## config.mk

```make
export PLATFORM = asap7
export DESIGN_NAME = gpr_wport_arb
export DESIGN_NICKNAME = d
export VERILOG_FILES = /design/src/rtl/gpr_wport_arb.sv
export SDC_FILE = /design/constraint.sdc
export NUM_CORES = 1
export LEC_CHECK = 0
export BUFFER_PORTS_ARGS = -buffer_cell BUFx2_ASAP7_75t_R
export CAP_MARGIN = 20
export CORE_AREA = 1 1 9.2 12.6
export CORNER = TC
export DETAILED_ROUTE_END_ITERATION = 16
export DIE_AREA = 0 0 10.2 13.6
export HOLD_SLACK_MARGIN = 3.0
export PLACE_DENSITY = 0.86
export RECOVER_POWER = 50
export SETUP_SLACK_MARGIN = 5.0
export SLEW_MARGIN = 20
export SYNTH_ARGS = -nofsm -noshare
export SYNTH_HDL_FRONTEND = slang
export SYNTH_SLANG_ARGS = --single-unit
export TNS_END_PERCENT = 10
```

## constraint.sdc

```tcl
# times in ps, capacitances in fF
create_clock -name clk -period 700 [get_ports clk]
set_input_delay 105 -clock clk [delete_from_list [all_inputs] [get_ports clk]]
set_output_delay 105 -clock clk [all_outputs]
set_load 2 [all_outputs]
```

## src/rtl/gpr_wport_arb.sv

```systemverilog
`default_nettype none
// ============================================================================
// Module      : gpr_wport_arb
// Description : Round-robin arbiter for the single GPR write port shared by
//               the ALU, load and flag requesters. The winner is registered
//               onto the register-file write port one cycle after its grant.
// Revision    : 1.0 - initial release
// ============================================================================
module gpr_wport_arb #(
  parameter int DW = 32,
  parameter int AW = 5,
  parameter int CW = 16
) (
  input  logic          clk,
  input  logic          rst,     // asynchronous, active-low
  input  logic [2:0]    req,
  input  logic [AW-1:0] addr0,
  input  logic [AW-1:0] addr1,
  input  logic [AW-1:0] addr2,
  input  logic [DW-1:0] data0,
  input  logic [DW-1:0] data1,
  input  logic [DW-1:0] data2,
  output logic [2:0]    gnt,
  output logic          gpr_wr,
  output logic [AW-1:0] gpr_wa,
  output logic [DW-1:0] gpr_wd,
  output logic          busy,
  output logic [CW-1:0] wr_cnt
);

  localparam logic [CW-1:0] CNT_MAX = {CW{1'b1}};

  logic [1:0]    ptr;
  logic [1:0]    ptr_eff;
  logic [1:0]    cand0;
  logic [1:0]    cand1;
  logic [1:0]    cand2;
  logic [1:0]    win;
  logic          win_vld;
  logic [AW-1:0] win_addr;
  logic [DW-1:0] win_data;
  logic          commit;
  logic          multi_req;

  // Search order starting at the pointer; an illegal pointer of 3 acts as 0.
  always_comb begin
    ptr_eff = (ptr == 2'd3) ? 2'd0 : ptr;
    cand0   = ptr_eff;
    cand1   = (ptr_eff == 2'd2) ? 2'd0 : 2'(ptr_eff + 2'd1);
    cand2   = (ptr_eff == 2'd0) ? 2'd2 : 2'(ptr_eff - 2'd1);
  end

  // Pick the first requester in search order; grants are suppressed in reset.
  always_comb begin
    win     = 2'd0;
    win_vld = 1'b0;
    gnt     = 3'b000;
    if (rst) begin
      if (req[cand0]) begin
        win     = cand0;
        win_vld = 1'b1;
      end else if (req[cand1]) begin
        win     = cand1;
        win_vld = 1'b1;
      end else if (req[cand2]) begin
        win     = cand2;
        win_vld = 1'b1;
      end
      if (win_vld) begin
        gnt[win] = 1'b1;
      end
    end
  end

  // Route the winner's address and data toward the output register.
  always_comb begin
    win_addr = addr0;
    win_data = data0;
    case (win)
      2'd1: begin
        win_addr = addr1;
        win_data = data1;
      end
      2'd2: begin
        win_addr = addr2;
        win_data = data2;
      end
      default: begin
        win_addr = addr0;
        win_data = data0;
      end
    endcase
  end

  // Writes to r0 are accepted (releasing the requester) but never committed.
  always_comb begin
    commit    = win_vld && (win_addr != '0);
    multi_req = ({1'b0, req[0]} + {1'b0, req[1]} + {1'b0, req[2]}) >= 2'd2;
  end

  // Pointer, output port register, busy flag and saturating write counter.
  always_ff @(posedge clk or negedge rst) begin
    if (!rst) begin
      ptr    <= 2'd0;
      gpr_wr <= 1'b0;
      gpr_wa <= '0;
      gpr_wd <= '0;
      busy   <= 1'b0;
      wr_cnt <= '0;
    end else begin
      if (win_vld) begin
        ptr    <= (win == 2'd2) ? 2'd0 : 2'(win + 2'd1);
        gpr_wa <= win_addr;
        gpr_wd <= win_data;
      end
      gpr_wr <= commit;
      busy   <= multi_req;
      if (commit && (wr_cnt != CNT_MAX)) begin
        wr_cnt <= wr_cnt + 1'b1;
      end
    end
  end

endmodule
`default_nettype wire
```

# Yosys cells after proc, flatten, opt, wreduce, memory -nomap -nowiden
# Index checks and enable logic that the tools add are counted.
# totals
register_bits	57
latchBits	0
ram_bits	0
rom_bits	0
out_inout_bits	58
word_cells	54
mem_count	0
# op_classes
n_addsub	6
n_mul	0
div	0
n_lt_le_gt_ge	6
n_eq_ne	5
shift	0
mux	26
n_bitwise	0
reduce_logical	5
# op_table
operator	n
$pmux 32 s2	1
$mux 2	9
$add 16x1->16 const B	1
$ne 16x16->1 const B	1
$lt 2x3->1 const B	4
$pmux 5 s2	1
$mux 1	9
$bmux 1 s2	3
$eq 2x2->1 const B	3
$mux 3	2
$reduce_bool 5->1	1
$add 2x1->2 const B	2
$logic_and 1x1->1	3
$add 1x1->2	1
$add 2x1->2	1
$demux 1 s2	1
$eq 2x1->1 const B	1
$ge 2x1->1 const B	1
$ge 2x2->1 const B	1
$logic_not 2->1	1
$sub 2x1->2 const B	1

# Longest topological paths before layout
# Gate-level depths: netlist of the first run.
# depth
word_depth	16
depth_mapped	11
ltp_nobuf	8

# Least setup slack after synthesis of the first run
# Ideal clock, no wire load.
# synth_timing
path_kind	input to register
start	input req[1]
end	register wr_cnt[1]
setup_time_ps	28.6
t_arrival_ps	370.6
required_time_ps	671.4
setup_slack_ps	300.8
stages	11
path_buffers	3
cell_sequence	INVx1 > AO22x1 > OA211x2 > BUFx6f > AO32x1 > AO21x1 > OR5x1 > BUFx6f > BUFx12f > AND2x2 > XNOR2x1
# synth_between
elab_chain_cells	12
elab_cells_between_ends	22
# synth_lines
item	line	source
start: declaration	16	input logic [2:0] req,
$bmux 1 s2	65	end else if (req[cand2]) begin
$mux 1 (not written as such)	65	
$mux 2	65	
$mux 2	62	end else if (req[cand1]) begin
$mux 2	59	if (req[cand0]) begin
$mux 2 (2 in a row)	58	if (rst) begin
$eq 2x2->1 or $eq 2x1->1 (tied branches)	79	case (win)
$pmux 5 s2	79	
$reduce_bool 5->1	97	commit = win_vld && (win_addr != '0);
$logic_and 1x1->1 *	97	
$logic_and 1x1->1 *	118	if (commit && (wr_cnt != CNT_MAX)) begin
end signal: assignment	119	wr_cnt <= wr_cnt + 1'b1;
end: declaration	28	output logic [CW-1:0] wr_cnt
# Mark *: on every way between the ends. The rest lies on a longest branch, timed or not. The select of a mux whose other input is x is not followed.
# A chain may end at the register's enable or synchronous reset.

# Worst setup path after layout of the first run
# layout_timing
start	register ptr[0]
end	register wr_cnt[13]
# layout_between
elab_chain_cells	16
elab_cells_between_ends	30
# layout_lines
item	line	source
start: declaration	33	logic [1:0] ptr;
start signal: assignment	112	ptr <= (win == 2'd2) ? 2'd0 : 2'(win + 2'd1);
$eq 2x2->1	47	ptr_eff = (ptr == 2'd3) ? 2'd0 : ptr;
$mux 2 *	47	
$sub 2x1->2 or $logic_not 2->1 (tied branches)	50	cand2 = (ptr_eff == 2'd0) ? 2'd2 : 2'(ptr_eff - 2'd1);
$mux 2	50	
$bmux 1 s2	65	
$mux 1 (not written as such)	65	
$mux 2	65	
$mux 2	62	
$mux 2	59	
$mux 2 (2 in a row)	58	
$eq 2x2->1 or $eq 2x1->1 (tied branches)	79	
$pmux 5 s2	79	
$reduce_bool 5->1	97	
$logic_and 1x1->1 *	97	
$logic_and 1x1->1 *	118	
# Marks and branches as above.

==> impl_metrics.json, run 1 <==
{
  "coreArea_um2": 92.5,
  "max_slew_margin_pct": 41.4,
  "grt_max_degree": 43,
  "crit_fanout": 39,
  "clockBufferDepth": 2,
  "routedWlPerCell_um": 1.89,
  "synth_area_leaders": "DFFASRHQNx1, OA21x2, AO221x1",
  "crit_buf_inv": 1,
  "path_cells": "INVx1 -> AND3x1 -> OA211x2 -> NOR2x1 -> AO21x1 -> OR5x1 -> AND5x1 -> XNOR2x2",
  "ys_seq_area_share_pct": 45.7,
  "fmax_mhz": 2070,
  "layoutNonFillerInstCount": 636,
  "synth_ff_type": "DFFASRHQNx1",
  "maxCapViolCount": 0,
  "wl_m3_um": 575,
  "cp_slowest_stage_delay_ps": 93,
  "arrival_ps": 527,
  "peakVddDrop_v": 0.00180,
  "fp-row-count": 42,
  "fin_crit_sh_pct": 69.1,
  "hold_viol": 0,
  "route.m4.wl_um": 175,
  "yosysUniqueCellTypes": 33,
  "htreeDepth": 3,
  "globalRouteTotalUtil_pct": 10.8,
  "end_kind": "flip-flop",
  "cts_tree": "done",
  "routed_via_density": 6.44,
  "yosys_warnings": 1,
  "p_leak_nw": 43.7,
  "cts.sinks": 57,
  "drc": 0,
  "syn2layout_area_growth_pct": 37.1,
  "vias": 4098,
  "critPathKind": "reg -> reg",
  "crit_path_top_delay_cell": "OR5x1",
  "worst_pin_slew_ps": 187,
  "hold_class": "in -> async",
  "syn_area_um2": 47.3,
  "synth.top_cell.area_share_pct": 45.7,
  "placed_cell_area_um2": 63.0,
  "finalPower_uw": 365,
  "status": "finished, final reports clean",
  "hold_ws_ps": 51.9,
  "root_buffer": "BUFx4",
  "ys_async_sr_fraction_pct": 100,
  "period_needed_ps": 484,
  "cts_buffers": 9,
  "ys_ff_latch": 57,
  "syn_inst": 328,
  "p_per_area_nw_per_um2": 5630,
  "postCtsSetupBuffers": 0,
  "cp-start-kind": "flip-flop",
  "firstDrtPassIters": 4,
  "rsz0062_at_grt": "false",
  "finalInstanceArea_um2": 64.9,
  "finalSetupViolCount": 0,
  "r2r_slack_ps": 216,
  "rr_endpoint": "wr_cnt[13]",
  "finalSetupTns_ps": 0,
  "cts_resized": 0,
  "clock_latency_ps": 61,
  "cp_top_family": "simple AND/OR/NAND/NOR gates",
  "final_layout_size_suffix_gt1_share_pct": 47.6,
  "finClkSkew_ps": 4.34,
  "worstPathRequired_ps": 743,
  "fp.dieH_um": 13.6,
  "wirelength_um": 1200,
  "clkTransAtPathRegs_ps": 21,
  "diodes": 0,
  "io_buffers": 173,
  "grt_overflow_total": 0,
  "hpwl_um": 955,
  "drt_iter0_drc": 177,
  "final_core_util_pct": 70.2,
  "die_x_um": 10.2,
  "ant_nets": 0,
  "wl_m2_um": 330,
  "dp.cells": 620,
  "grt_pass1_vias": 4104,
  "rr_worst_depth": 8,
  "drv_slew": 0,
  "timing.rr.start": "ptr[0]",
  "gp_congestion": 0.566,
  "dp_slack_ps": 164,
  "fin_nets": 663,
  "layout_setup_ws_ps": 216,
  "start_util_pct": 51.2,
  "ioPinCount": 174,
  "grt_pass1_wl_um": 1860,
  "hold_buffers": 0,
  "syn_area_per_cell_um2": 0.144,
  "synth_top_area_cell": "DFFASRHQNx1",
  "die_area_um2": 139
}
[metal layers]
metal	part of all wire, %	GRT usage [%]	vias to the layer above
M1	-	-	1517
M2	27	20.3	2089
M3	48	21.4	388
M4	15	5.17	104
M5	10	6.62	0
M6	0	0	0
M7	0	0	-
[cell type report]
cell class | instances | area [µm²]
Multi-Input combinational cell | 182 | 20.7
Clock inverter | 3 | 0.233
Sequential cell | 57 | 21.6
Tap cell | 84 | 2.45
Timing Repair Buffer | 176 | 12.9
Clock buffer | 13 | 1.68
Inverter | 64 | 2.84
Tie cell | 57 | 2.49
Fill cell | 498 | 27.6
[registers in the layout, indices dropped and copies added, names as in the netlist]
name    count
ptr         2
gpr_wr      1
busy        1
wr_cnt     16
gpr_wa      5
gpr_wd     32
[cells in the final DEF, fill, tap and decap left out, types with 2 or more instances in the layout]
cell,count
OR4x1,5
AO32x1,3
AND5x1,3
NOR2x1,4
OR2x2,4
AO221x1,21
NAND2x1,18
OR3x1,2
INVx3,3
AO222x2,11
OA21x2,39
BUFx4,9
BUFx8,2
OA211x2,4
AO22x1,3
DFFASRHQNx1,57
AO21x1,28
XNOR2x2,7
BUFx3,2
INVx1,62
AND3x1,5
TIEHIx1,57
XNOR2x1,7
BUFx2,174
AND4x1,8
AOI21x1,4
BUFx10,2
[power breakdown]
part / internal [mW] / switching [mW]
clock: 0.0461 / 0.0362
sequential: 0.121 / 0.0212
combinational: 0.0735 / 0.0674
total: 0.240 / 0.125
[synthesized netlist by cell type (4+ instances only)]
library cell,n
AO21x1,28
AOI21x1,4
XNOR2x1,7
OA211x2,4
OR4x1,5
AO222x2,11
OA21x2,39
AO221x1,21
BUFx2,20
XNOR2x2,7
AND4x1,8
OR2x2,4
NAND2x1,18
AND3x1,5
DFFASRHQNx1,57
INVx1,62
NOR2x1,4
[kinds of logic (layout without fill, tap and decap cells)]
logic type	after synthesis	after routing	share of synthesized area (%)
buf+inv	88	256	10.5
flops	57	57	45.7
compound gates	115	115	28.1
simple gates	52	52	10.4
other cells	1	57	0.0925
fa+ha+maj	1	1	0.277
xor+xnor	14	14	4.96
[worst max path at each step]
stage	startpoint	endpoint	depth (start not counted)
global route	ptr[0]	wr_cnt[13]	8
global placement	rst	wr_cnt[11]	8
CTS	ptr[0]	wr_cnt[13]	8
finish	ptr[0]	wr_cnt[13]	8
floorplan	req[1]	wr_cnt[1]	11
detailed placement	rst	wr_cnt[13]	8
Power figures use the tool's default switching activity.
==> run 2, diff against run 1 <==
CORE_AREA = 1 1 9.5 13   (was 1 1 9.2 12.6)
DIE_AREA = 0 0 10.5 14   (was 0 0 10.2 13.6)
PLACE_DENSITY = 0.81   (was 0.86)
clock period = 470 ps   (was 700 ps; I/O delays follow)
==> impl_metrics.json, run 2 (synthesized netlist as in run 1, its figures left out) <==
{
  "status": "finished, final reports clean",
  "grt_pass1_vias": 4161,
  "start_util_pct": 47.3,
  "ioPinCount": 174,
  "crit_path_start": "ptr[0]",
  "p_per_area_nw_per_um2": 8290,
  "syn2layout_area_growth_pct": 38.1,
  "layoutNonFillerInstCount": 644,
  "hold_class": "in -> async",
  "regMostFlops": "gpr_wd",
  "maxCapViolCount": 0,
  "worst_pin_slew_ps": 250,
  "largest_register_ffs": 32,
  "diodes": 0,
  "wl_m2_um": 359,
  "cts_tree": "done",
  "globalRouteTotalUtil_pct": 10.2,
  "firstDrtPassIters": 4,
  "rsz0062_at_grt": "false",
  "rr_worst_depth": 8,
  "worstSetupEndpoint": "wr_cnt[11]",
  "critPathKind": "reg -> reg",
  "fmax_mhz": 2280,
  "die_area_um2": 147,
  "routed_via_density": 6.35,
  "routedWlPerCell_um": 1.89,
  "grt_pass1_wl_um": 1900,
  "fp.dieH_um": 14,
  "arrival_ps": 483,
  "grt_overflow_total": 0,
  "wl_m3_um": 581,
  "final_layout_size_suffix_gt1_share_pct": 48.0,
  "timing.rr.start": "ptr[0]",
  "end_kind": "flip-flop",
  "clockBufferDepth": 2,
  "final_common_cell": "BUFx2",
  "clock_latency_ps": 61,
  "max_slew_margin_pct": 21.8,
  "root_buffer": "BUFx4",
  "cts_resized": 0,
  "ant_nets": 0,
  "cts_buffers": 9,
  "htreeDepth": 3,
  "fp-row-count": 44,
  "cp-start-kind": "flip-flop",
  "clkTransAtPathRegs_ps": 19,
  "gp_congestion": 0.569,
  "drt_iter0_drc": 151,
  "n_fill_cell": 574,
  "r2r_slack_ps": 31,
  "hpwl_um": 949,
  "finalSetupViolCount": 0,
  "rr_endpoint": "wr_cnt[11]",
  "layout_common_cells": "BUFx2, INVx1, DFFASRHQNx1, TIEHIx1, OA21x2",
  "finClkSkew_ps": 3.13,
  "cts.sinks": 57,
  "hold_viol": 0,
  "reg_top3": "gpr_wd x32, wr_cnt x16, gpr_wa x5",
  "drc": 0,
  "drv_slew": 0,
  "die_x_um": 10.5,
  "grt_max_degree": 57,
  "dp.cells": 627,
  "finalSetupTns_ps": 0,
  "period_needed_ps": 439,
  "wirelength_um": 1220,
  "p_leak_nw": 44.2,
  "route.m4.wl_um": 153,
  "fin_crit_sh_pct": 93.4,
  "crit_fanout": 17,
  "worstPathRequired_ps": 514,
  "peakVddDrop_v": 0.00204,
  "fin_nets": 667,
  "io_buffers": 173,
  "coreArea_um2": 100,
  "vias": 4087
}
==> run 2: changes by cell type in the layout (fill, tap and decap cells not counted), sizes merged <==
cell,previous run,this run
INV,67,65
BUF,189,195
==> run 2: worst min-delay path by stage <==
stage | from | to | cells after the start
finish | rst | gpr_wd[27] | 2
global route | rst | gpr_wd[27] | 2
CTS | rst | gpr_wd[9] | 2
detailed placement | wr_cnt[14] | wr_cnt[14] | 1
global placement | wr_cnt[14] | wr_cnt[14] | 1
floorplan | rst | busy | 0
==> run 2: area by class of cell <==
type / instances / area (µm²) / area share (%)
clock buffer: 15 / 1.79 / 2.74
clock inverter: 1 / 0.0729 / 0.112
inverter: 64 / 2.84 / 4.35
multi-input combinational: 182 / 20.7 / 31.7
sequential: 57 / 21.6 / 33.1
tap: 88 / 2.57 / 3.93
tie: 57 / 2.49 / 3.82
timing repair buffer: 180 / 13.3 / 20.3
==> run 2: what timing repair did <==
| item | 4_1_cts | 5_1_grt |
|---|---|---|
| hold endpoints to repair | 4 | 0 |
| endpoints found under the setup margin | 0 | 0 |
| hold buffers | 1 | 0 |
| setup buffers | 0 | 0 |
==> run 2: power by group <==
| part | internal, mW | switching, mW |
|---|---|---|
| clock | 0.0692 | 0.0504 |
| combinational | 0.110 | 0.101 |
| sequential | 0.180 | 0.0310 |
==> run 2: routing by layer <==
metal	share of wire, %	up-vias	GRT usage, %
M1	-	1522	-
M5	9.9	0	6.85
M2	30	2108	19.2
M6	0	0	0
M3	48	343	20.2
M4	13	114	4.18
M7	0	-	0
==> run 2: critical path, stage by stage, from the launching register on <==
cell and delay (ps):
DFFASRHQNx1 69, INVx1 31, AND3x1 31, OA211x2 51, NOR2x1 36, AO21x1 32, OR5x1 93, AND5x1 45
XNOR2x2 28
==> run 2: per-stage QoR <==
| step | hold slack, ps | instance area, µm² | power [mW] | utilization, % | setup WS, ps |
|---|---|---|---|---|---|
| 3_5_place_dp | 62.8 | 63.4 | 0.426 | 63.4 | 25.4 |
| 6_report | 19.3 | 65.3 | 0.541 | 65.3 | 30.8 |
| 2_1_floorplan | 49.3 | 49.7 | 0.355 | - | 90.9 |
| 5_1_grt | 16.8 | 65.3 | 0.560 | 65.3 | 16.7 |
| 3_3_place_gp | 61.1 | 63.4 | 0.422 | 63.4 | 30.6 |
| 4_1_cts | 19.3 | 65.3 | 0.544 | 65.3 | 35.5 |
==> run 3, diff against run 2 <==
CELL_PAD_IN_SITES_DETAIL_PLACEMENT = 1   (was default)
CELL_PAD_IN_SITES_GLOBAL_PLACEMENT = 1   (was default)
CORE_AREA = 1 1 10.7 14.7   (was 1 1 9.5 13)
DIE_AREA = 0 0 11.7 15.7   (was 0 0 10.5 14)
PLACE_DENSITY = default   (was 0.81)
PLACE_DENSITY_LB_ADDON = 0.1   (was default)
==> impl_metrics.json, run 3 (synthesized netlist as in run 1, its figures left out) <==
{
  "globalRouteTotalUtil_pct": 8.86,
  "maxCapViolCount": 0,
  "cts.sinks": 57,
  "start_util_pct": 36.2,
  "crit_fanout": 17,
  "largest_register_ffs": 32,
  "p_per_area_nw_per_um2": 8400,
  "cts_tree": "done",
  "coreArea_um2": 130,
  "dp_slack_ps": 35.9,
  "multi_input_area_um2": 20.7,
  "finalInstanceArea_um2": 65.8,
  "firstDrtPassIters": 4,
  "drc": 0,
  "reg_top3": "gpr_wd x32, wr_cnt x16, gpr_wa x5",
  "syn2layout_area_growth_pct": 39.1,
  "max_slew_margin_pct": 27.9,
  "finClkSkew_ps": 4.97,
  "placed_cell_area_um2": 63.7,
  "final_common_cell": "BUFx2",
  "htreeDepth": 3,
  "finalPower_uw": 552,
  "worstPathRequired_ps": 512,
  "layout_setup_ws_ps": 39.6,
  "peakVddDrop_v": 0.00271,
  "grt_pass1_vias": 4368,
  "dp.cells": 639,
  "diodes": 0,
  "fp.dieH_um": 15.7,
  "drt_iter0_drc": 203,
  "regMostFlops": "gpr_wd",
  "n_fill_cell": 986,
  "path_cells": "INVx3 -> AO22x1 -> OA211x2 -> AO32x1 -> AO21x1 -> OR5x1 -> AND5x1 -> XNOR2x2",
  "crit_path_top_delay_cell": "OR5x1",
  "root_buffer": "BUFx4",
  "die_x_um": 11.7,
  "arrival_ps": 473,
  "vias": 4165,
  "end_kind": "flip-flop",
  "grt_pass1_wl_um": 2050,
  "cp_top_family": "simple AND/OR/NAND/NOR gates",
  "routedWlPerCell_um": 2.02,
  "fin_crit_sh_pct": 91.6,
  "p_leak_nw": 44.4,
  "cts_buffers": 9,
  "wirelength_um": 1320,
  "critPathKind": "reg -> reg",
  "ioPinCount": 174,
  "routed_via_density": 6.35,
  "grt_max_degree": 54,
  "finalSetupViolCount": 0,
  "hold_class": "in -> async",
  "rr_endpoint": "wr_cnt[13]",
  "clock_latency_ps": 62,
  "worst_pin_slew_ps": 231,
  "status": "finished, final reports clean",
  "finalSetupTns_ps": 0,
  "regArea_um2": 21.6,
  "fp-row-count": 50,
  "hold_ws_ps": 23.3,
  "io_buffers": 173,
  "final_core_util_pct": 50.4,
  "drv_slew": 0,
  "fin_nets": 667,
  "postCtsSetupBuffers": 0,
  "rr_worst_depth": 8,
  "grt_overflow_total": 0,
  "clockBufferDepth": 2,
  "gp_congestion": 0.556,
  "layout_common_cells": "BUFx2, INVx1, DFFASRHQNx1, TIEHIx1, OA21x2",
  "fmax_mhz": 2320,
  "die_area_um2": 184,
  "period_needed_ps": 430,
  "timing.rr.start": "ptr[1]",
  "ant_nets": 0,
  "layoutNonFillerInstCount": 656,
  "cp_slowest_stage_delay_ps": 96,
  "final_layout_size_suffix_gt1_share_pct": 48.0,
  "r2r_slack_ps": 40,
  "hpwl_um": 1030,
  "crit_buf_inv": 1,
  "cp.depth": 8,
  "hold_viol": 0,
  "rsz0062_at_grt": "false",
  "cp-start-kind": "flip-flop",
  "clkTransAtPathRegs_ps": 19
}
[run 3: cell types whose count changed in the layout (fill, tap and decap cells not counted)]
cell    before  now
BUFx6f       1    0
INVx3        2    1
BUFx3        4    5
BUFx8        3    2
BUFx10       1    3
[run 3: power by group]
group	switching (mW)	total [mW]	internal [mW]
registers	0.0312	0.211	0.180
clock network	0.0521	0.131	0.0790
logic	0.100	0.210	0.110
[run 3: timing repair]
| item | CTS | global route |
|---|---|---|
| gates resized for setup | 0 | 0 |
| hold buffers | 0 | 1 |
| hold endpoints to repair | 0 | 1 |
[run 3: per-layer routing]
layer  up-vias  GRT usage [%]  routed length, µm
M3         315           17.9                648
M6           0              0                  0
M7           -              0                  0
M2        2201           16.0                406
M5           0           5.42                118
M1        1523              -                  -
M4         126           4.32                149
[run 3: worst max-delay path by stage]
stage | slack (ps) | startpoint | end
floorplan | 91 | ptr[1] | wr_cnt[1]
global placement | 41 | req[0] | wr_cnt[11]
detailed placement | 36 | req[0] | wr_cnt[13]
CTS | 43 | ptr[1] | wr_cnt[11]
global route | 25 | ptr[1] | wr_cnt[13]
finish | 40 | ptr[1] | wr_cnt[13]
[run 3: cell type report]
type	count	share of cell area, %
sequential	57	32.8
multi-input combinational	182	31.5
timing repair buffer	180	20.1
tap	100	4.43
inverter	64	4.32
tie	57	3.79
clock buffer	16	3.08
